--- src/rtl/wb_victim_cache.sv ---
// Fully-associative victim cache between the write-back dcache and memory.
// Swaps lines with the dcache on a miss, writes back dirty displaced lines, supports flush.
module wb_victim_cache #(
    parameter int VC_ENTRIES = 4,
    parameter int TAG_BITS   = 26,
    parameter int LINE_WIDTH = 128
) (
    input  logic                  clk,
    input  logic                  rst_n,
    input  logic                  lookup_req_i,
    input  logic [TAG_BITS-1:0]   lookup_addr_i,
    output logic                  lookup_valid_o,
    output logic                  lookup_hit_o,
    output logic [LINE_WIDTH-1:0] lookup_line_o,
    output logic                  lookup_dirty_o,
    input  logic                  insert_req_i,
    input  logic [TAG_BITS-1:0]   insert_addr_i,
    input  logic [LINE_WIDTH-1:0] insert_line_i,
    input  logic                  insert_dirty_i,
    output logic                  insert_ack_o,
    output logic                  vc2mem_req_o,
    output logic [TAG_BITS-1:0]   vc2mem_addr_o,
    output logic [LINE_WIDTH-1:0] vc2mem_line_o,
    input  logic                  mem2vc_ack_i,
    input  logic                  flush_i,
    output logic                  flush_done_o,
    output logic                  busy_o
);
    localparam int IDX_W = $clog2(VC_ENTRIES);
    localparam logic [IDX_W-1:0] LAST_IDX = IDX_W'(VC_ENTRIES - 1);

    typedef enum logic [2:0] {
        VC_IDLE,
        VC_WRITE_BACK,
        VC_FLUSH_SCAN,
        VC_FLUSH_WB,
        VC_FLUSH_DONE
    } vc_state_e;

    vc_state_e state;
    vc_state_e state_next;

    logic [VC_ENTRIES-1:0] valid_q;
    logic [VC_ENTRIES-1:0] dirty_q;
    logic [TAG_BITS-1:0]   tag_q  [VC_ENTRIES];
    logic [LINE_WIDTH-1:0] line_q [VC_ENTRIES];
    logic [IDX_W-1:0]      rr_ptr;
    logic [IDX_W-1:0]      scan_idx;
    logic [TAG_BITS-1:0]   wb_addr_q;
    logic [LINE_WIDTH-1:0] wb_line_q;

    logic             lk_hit;
    logic [IDX_W-1:0] lk_idx;
    logic             ins_match;
    logic [IDX_W-1:0] ins_match_idx;
    logic             has_free;
    logic [IDX_W-1:0] free_idx;

    // Descending scan so the lowest matching / free index wins.
    always_comb begin
        lk_hit        = 1'b0;
        lk_idx        = '0;
        ins_match     = 1'b0;
        ins_match_idx = '0;
        has_free      = 1'b0;
        free_idx      = '0;
        for (int i = VC_ENTRIES - 1; i >= 0; i--) begin
            if (valid_q[i] && tag_q[i] == lookup_addr_i) begin
                lk_hit = 1'b1;
                lk_idx = IDX_W'(i);
            end
            if (valid_q[i] && tag_q[i] == insert_addr_i) begin
                ins_match     = 1'b1;
                ins_match_idx = IDX_W'(i);
            end
            if (!valid_q[i]) begin
                has_free = 1'b1;
                free_idx = IDX_W'(i);
            end
        end
    end

    logic             do_flush;
    logic             do_lookup;
    logic             do_insert;
    logic             swap;
    logic             ins_evict;
    logic             ins_wb;
    logic [IDX_W-1:0] ins_idx;
    logic             ins_dirty_new;
    logic             mem_ack;
    logic             scan_last;
    logic             scan_dirty;

    always_comb begin
        do_flush      = (state == VC_IDLE) && flush_i;
        do_lookup     = (state == VC_IDLE) && !flush_i && lookup_req_i;
        do_insert     = (state == VC_IDLE) && !flush_i && insert_req_i;
        swap          = do_lookup && lk_hit;
        ins_idx       = rr_ptr;
        ins_evict     = 1'b0;
        ins_dirty_new = insert_dirty_i;
        if (swap) begin
            ins_idx = lk_idx;
        end else if (ins_match) begin
            ins_idx       = ins_match_idx;
            ins_dirty_new = insert_dirty_i | dirty_q[ins_match_idx];
        end else if (has_free) begin
            ins_idx = free_idx;
        end else begin
            ins_evict = 1'b1;
        end
        ins_wb     = do_insert && ins_evict && dirty_q[rr_ptr];
        mem_ack    = vc2mem_req_o && mem2vc_ack_i;
        scan_last  = (scan_idx == LAST_IDX);
        scan_dirty = valid_q[scan_idx] && dirty_q[scan_idx];
    end

    always_ff @(posedge clk) begin
        if (!rst_n) state <= VC_IDLE;
        else        state <= state_next;
    end

    always_comb begin
        state_next = state;
        case (state)
            VC_IDLE: begin
                if (do_flush)    state_next = VC_FLUSH_SCAN;
                else if (ins_wb) state_next = VC_WRITE_BACK;
            end
            VC_WRITE_BACK: if (mem_ack) state_next = VC_IDLE;
            VC_FLUSH_SCAN: begin
                if (scan_dirty)     state_next = VC_FLUSH_WB;
                else if (scan_last) state_next = VC_FLUSH_DONE;
            end
            VC_FLUSH_WB: begin
                if (mem_ack) state_next = scan_last ? VC_FLUSH_DONE : VC_FLUSH_SCAN;
            end
            VC_FLUSH_DONE: state_next = VC_IDLE;
            default:       state_next = VC_IDLE;
        endcase
    end

    assign busy_o        = (state != VC_IDLE);
    assign vc2mem_req_o  = (state == VC_WRITE_BACK) || (state == VC_FLUSH_WB);
    assign vc2mem_addr_o = wb_addr_q;
    assign vc2mem_line_o = wb_line_q;

    // Tag/line storage needs no reset: valid_q gates every use.
    always_ff @(posedge clk) begin
        if (do_insert) begin
            tag_q[ins_idx]  <= insert_addr_i;
            line_q[ins_idx] <= insert_line_i;
        end
    end

    always_ff @(posedge clk) begin
        if (!rst_n) begin
            valid_q        <= '0;
            dirty_q        <= '0;
            rr_ptr         <= '0;
            scan_idx       <= '0;
            wb_addr_q      <= '0;
            wb_line_q      <= '0;
            lookup_valid_o <= 1'b0;
            lookup_hit_o   <= 1'b0;
            lookup_line_o  <= '0;
            lookup_dirty_o <= 1'b0;
            insert_ack_o   <= 1'b0;
            flush_done_o   <= 1'b0;
        end else begin
            lookup_valid_o <= do_lookup;
            lookup_hit_o   <= swap;
            insert_ack_o   <= (do_insert && !ins_wb) || ((state == VC_WRITE_BACK) && mem_ack);
            flush_done_o   <= (state == VC_FLUSH_DONE);

            // A hit hands ownership to the dcache; the insert below may refill the slot.
            if (swap) begin
                lookup_line_o   <= line_q[lk_idx];
                lookup_dirty_o  <= dirty_q[lk_idx];
                valid_q[lk_idx] <= 1'b0;
            end
            if (do_insert) begin
                valid_q[ins_idx] <= 1'b1;
                dirty_q[ins_idx] <= ins_dirty_new;
                if (ins_evict) rr_ptr <= rr_ptr + 1'b1;
                if (ins_wb) begin
                    wb_addr_q <= tag_q[rr_ptr];
                    wb_line_q <= line_q[rr_ptr];
                end
            end

            if (do_flush) scan_idx <= '0;
            if (state == VC_FLUSH_SCAN) begin
                valid_q[scan_idx] <= 1'b0;
                dirty_q[scan_idx] <= 1'b0;
                if (scan_dirty) begin
                    wb_addr_q <= tag_q[scan_idx];
                    wb_line_q <= line_q[scan_idx];
                end else if (!scan_last) begin
                    scan_idx <= scan_idx + 1'b1;
                end
            end
            if ((state == VC_FLUSH_WB) && mem_ack && !scan_last) scan_idx <= scan_idx + 1'b1;
            if (state == VC_FLUSH_DONE) rr_ptr <= '0;
        end
    end
endmodule
--- config.mk ---
export PLATFORM = ihp-sg13g2
export DESIGN_NAME = wb_victim_cache
export DESIGN_NICKNAME = d
export VERILOG_FILES = /design/src/rtl/wb_victim_cache.sv
export SDC_FILE = /design/constraint.sdc
export NUM_CORES = 2
export LEC_CHECK = 0
export BUFFER_PORTS_ARGS = -buffer_cell sg13g2_buf_2
export CORE_UTILIZATION = 35
export DETAILED_ROUTE_END_ITERATION = 12
export GPL_TIMING_DRIVEN = 0
export HOLD_SLACK_MARGIN = 0.02
export PLACE_DENSITY = 0.63
export SLEW_MARGIN = 20
export SYNTH_ARGS = -nofsm -noshare
export SYNTH_HDL_FRONTEND = slang
export SYNTH_SLANG_ARGS = --single-unit
--- constraint.sdc ---
create_clock -name clk -period 2.6 [get_ports clk]
set_clock_uncertainty 0.05 [all_clocks]
set_input_delay 0.39 -clock clk [delete_from_list [all_inputs] [get_ports clk]]
set_output_delay 0.39 -clock clk [all_outputs]
set_load 0.01 [all_outputs]
### Word level (Yosys, flattened, before mapping)

Memory sizes are Yosys's and may differ from the RTL's. A register that Yosys moved wholly into a read port is not among the register bits.
Cells that the tools add are included.

| storage, ports and cells | value |
|---|---|
| bits in registers | 174 |
| bits in writable memories | 616 |
| output and inout port bits | 289 |
| memories | 2 |

| cells by class | value |
|---|---|
| $add $sub $neg | 2 |
| magnitude comparators | 8 |
| eq/ne operators | 17 |
| muxes and demuxes | 86 |
| bitwise operators | 8 |
| reduce and logical (&&, ||, !) cells | 35 |

Memories:

| memory | depth | bits a word | read ports | clocked after memory_dff | write ports | RTL line | RTL |
|---|---|---|---|---|---|---|---|
| line_q | 4 | 128 | 3 | 3 | 1 | 46 | `logic [LINE_WIDTH-1:0] line_q [VC_ENTRIES];` |
| tag_q | 4 | 26 | 6 | 2 | 1 | 45 | `logic [TAG_BITS-1:0] tag_q [VC_ENTRIES];` |

Operators by type and width:

| kind | count |
|---|---|
| 128-bit 2-to-1 mux | 4 |
| 26-bit == test | 8 |
| 26-bit 2-to-1 mux | 4 |
| 2-bit 2-to-1 mux | 26 |
| 4-bit 2-to-1 mux | 8 |
| 1-bit 2-to-1 mux | 27 |
| 1-bit logical AND | 24 |
| 3-bit 2-to-1 mux | 7 |
| 2-bit by 3-bit less-than comparator with 1-bit output (second input constant) | 5 |
| 4-bit bitwise AND | 3 |
| 3-bit one-hot mux with 4 select lines | 1 |
| 1-bit binary-select mux with 2-bit select | 5 |
| 4-bit inverter | 2 |
| 1-bit demux with 2-bit select | 3 |
| 3-bit by 2-bit == test with 1-bit output (second input constant) | 2 |
| 2-bit by 1-bit greater-or-equal comparator with 1-bit output (second input constant) | 3 |
| 3-bit != test (second input constant) | 2 |
| 2-bit by 1-bit adder with 2-bit output (second input constant) | 2 |
| 4-bit bitwise mux | 1 |
| 1-bit zero test | 4 |
| 2-bit != test (second input constant) | 2 |
| 4-bit bitwise OR | 1 |
| 4-bit AND reduction | 1 |
| 3-bit by 1-bit == test with 1-bit output (second input constant) | 1 |
| 9 further kinds | 10 |

### Longest topological paths before layout

| depth | value |
|---|---|
| depth after elaboration | 19 |
| mapped depth | 15 |

### Least setup slack after synthesis

Ideal clock, no wire load.

| timing | value |
|---|---|
| kind | input port to flip-flop |
| start point | input port lookup_addr_i[11] |
| end point | memory line_q[1][27] |
| library setup time | 0.122 ns |
| arrival | 2.033 ns |
| slack | 0.396 ns |
| stages on the path | 14 |
| cells stage by stage | buf_2 -> xor2_1 -> nor4_1 -> and4_1 -> buf_1 -> a22oi_1 -> a21oi_2 -> nand3_1 -> buf_4 -> a221oi_1 -> buf_8 -> buf_16 -> buf_16 -> mux2_1 |

| on the way | value |
|---|---|
| word-level cells in the longest chain between the ends | 8 |
| elaborated cells between the ends (all ways) | 18 |

Ends and longest elaborated chain:

| element | RTL line | RTL |
|---|---|---|
| from (decl) | 11 | `input logic [TAG_BITS-1:0] lookup_addr_i,` |
| 26-bit == test | 68 | `if (valid_q[i] && tag_q[i] == lookup_addr_i) begin` |
| 1-bit logical AND | 68 |  |
| 1-bit 2-to-1 mux (4 in a row) | 68 |  |
| 1-bit logical AND | 99 | `swap = do_lookup && lk_hit;` |
| 2-bit 2-to-1 mux * | 103 | `if (swap) begin` |
| to (decl) | 46 |  |

Every way passes the cells marked *; elsewhere a longest branch is shown, timed or not.

==> metrics.txt <==
Max-cap violations 0; commonest non-fill, non-tap cells in the layout tiehi (920), dfrbpq_1 (912), mux2_1 (747); Min-Delay Path Class in -> reg; CP delay by family, top buffers and inverters; area grow syn2layout 27.4%; synthesized area 93,000 um2; failing checks fanout limit; DRC viols 0; crit start category register; largest net degree at the start of global routing 17; Tot Pwr 0.0483 W; initial drt markers between 2,000 and 2,500; RSZ-0062 raised after global routing yes; Slew @ Worst Pin around 0.57 ns; Detailed Place HPWL roughly 210 mm; Slew Viols, Final 0; CP Cell Sequence buf_8, xnor2_1, buf_2, nand4_1, nor4_2, a22oi_1, buf_2, a21oi_2, nand3_1, buf_4, a221oi_1, buf_8, buf_2, buf_1, buf_8, buf_8, buf_8, mux2_1; Worst Path Max Fanout 8; Metal3 WL between 100 and 150 mm; TritonCTS clock tree done; Synth Instances a little over 4,000; Clock Tree Buf Depth 4; global-route wire length before repair between 300 and 400 mm; final hold viol count 0; CP Buf/Inv Count 10; P_leak between 9000 and 10,000 nW; DR pass1 iterations 7; clk sinks roughly 900; # Taps 0; library cells used by synthesis 34; H-tree depth 5; nets approximately 6,300; Fill cells approximately 15,000; # setup viols final 0; fmax roughly 0.39 GHz; Clock Latency Late Sink roughly 0.43 ns; post-route cell area about 120,000 um2; initial antenna violation count 5; Slowest-stage cell, CP nor4_2; P per Cell Area between 400 and 500 nW/um2; fraction of synthesized cell area in xor and xnor cells 0.0334; crit path time final about 2.6 ns; Core ar. between 200,000 and 300,000 um2; simple-gate share of the synthesized area 0.0504; total I/O pin count 476; Metal4 WL 9.79 mm; max_slew headroom 0.773; post-synthesis compound-gate area fraction 0.0898; DRT antenna net count 0; commonest non-fill, non-tap cell in the layout tiehi; DP Cell Count between 5,000 and 6,000; Placed Instance Area 106,000 um2; WP data required about 2.9 ns; Vias per Instance roughly 6.4; row cnt approximately 140; run status complete, but fails checks; r2r setup slk approximately 0.0041 ns; Overall Global Routing Usage 0.112; Synth Register Bits ~900; fraction of layout cells with a size suffix above 1 0.182; Layout Cells excl Fill slightly above 6,000; CP most frequent cell buf_8; Total Wirelength roughly 270 mm; initial core utilization 0.354; clock buffer count from CTS 165; Peak VDD IR 0.00744 V; Vias around 39,000; fin crit share 0.998; vias in the first global route about 40,000; Horiz. Die Dim about 550 um; Die Span Y about 550 um; Critical Path Max Stage Delay between 0.2 and 0.3 ns; pins over their fanout limit 1; port buffer count 422; routed len/inst ~44 um; crit path DAT approximately 2.9 ns; full die area 303,000 um2; final setup TNS 0 ns; Crit Path Category reg -> reg; Root Buffer buf_16; gr ovfl total 0; Synth Flop Type dfrbpq_1; Avg Cell Area, Syn around 23 um2; Final Core Density 0.451; Synth warnings 1; mux contribution to synthesized area 0.272; Worst-path clk slew ~0.020 ns; post-synthesis sequential area ratio 0.485; GP Congestion ~0.54; endpoint type of the worst setup path register; largest family of logic cells by synthesized area multiplexers; Routed Metal2 length roughly 130 mm
-- cells in the mapped netlist, drive strengths merged, types with 2 or more instances --
master    n  area [um2]
a21o      4        50.8
a21oi   445        4040
a221oi    6        87.1
a22oi   133        1440
and2    142        1290
and3      3        38.1
and4      6        87.1
buf     503        6350
dfrbpq  920       45100
inv      15        81.6
mux2    747       13600
mux4    309       11800
nand2    32         236
nand2b    7        63.5
nand3    18         163
nand4    56         610
nor2     25         181
nor2b   159        1440
nor3     16         145
nor4     32         392
o21ai   301        2730
or2       2        18.1
xnor2   166        2410
xor2     48         697
-- final timing paths --
kind	startpoint	to	depth (start not counted)
min	insert_line_i[18]	line_q[1][18]	2
max	tag_q[3][18]	line_q[3][16]	18
max reg2reg	tag_q[3][18]	line_q[3][16]	18
min reg2reg	lookup_line_o[13]	lookup_line_o[13]	2
-- stage by stage --
step	hold WS [ns]	worst slack (ns)
after floorplan	0.268	0.396
after global placement	0.273	-0.502
after detailed placement	0.277	-1.19
after CTS	0.0202	0.000770
after global routing	0.0217	-0.0844
final	0.132	0.00406
-- registers in the layout (all words and copies together), names as in the netlist, 2 cells and up, named ones only --
| register | count |
|---|---|
| line_q | 512 |
| vc2mem_line_o | 128 |
| scan_idx | 2 |
| dirty_q | 4 |
| rr_ptr | 2 |
| vc2mem_addr_o | 26 |
| state | 3 |
| valid_q | 4 |
| tag_q | 104 |
| lookup_line_o | 128 |
-- worst reg2reg max path: cells and delay by family, from the launching register on --
family	cells	stage delay [ns]
buffers and inverters	10	1.03
AND/OR/NAND/NOR	3	0.52
AO/OA/AOI/OAI	3	0.46
flip-flops	1	0.18
multiplexers	1	0.17
XOR/XNOR	1	0.09
-- per-layer routing --
layer,track usage,up-vias,part of all wire
Metal4,0.00528,20,0.036
Metal3,0.190,1067,0.47
Metal5,0.000223,-,0.00096
Metal1,-,19176,-
Metal2,0.258,18400,0.49
-- layout make-up --
cell class / instances / area (um2) / area share
clock inverters: 2 / 10.9 / 0.0000919
clock buffers: 178 / 8070 / 0.0681
repair buffers: 898 / 10300 / 0.0867
multi-input cells: 2659 / 41600 / 0.351
diodes: 1 / 5.44 / 0.0000459
plain buffers: 488 / 6710 / 0.0566
tie cells: 920 / 6680 / 0.0563
inverters: 15 / 81.6 / 0.000689
flip-flops and latches: 920 / 45100 / 0.380
-- power breakdown --
part           internal (W)  switching [W]
combinational       0.00581        0.00381
sequential           0.0225        0.00135
clock               0.00996        0.00489
total                0.0383         0.0101
-- what timing repair did --
action,CTS,global route
pin swaps,19,40
hold buffers,63,9
endpoints found under the setup margin,728,808
gates cloned,0,0
gates resized for setup,143,283
setup buffers,29,94
endpoints found under the hold margin,225,17
-- kinds of logic after synthesis --
group	after synthesis
compound gates	889
buf+inv	518
other cells	1
xor+xnor	214
flops	920
simple gates	500
mux	1056
Power figures use the tool's default switching activity.
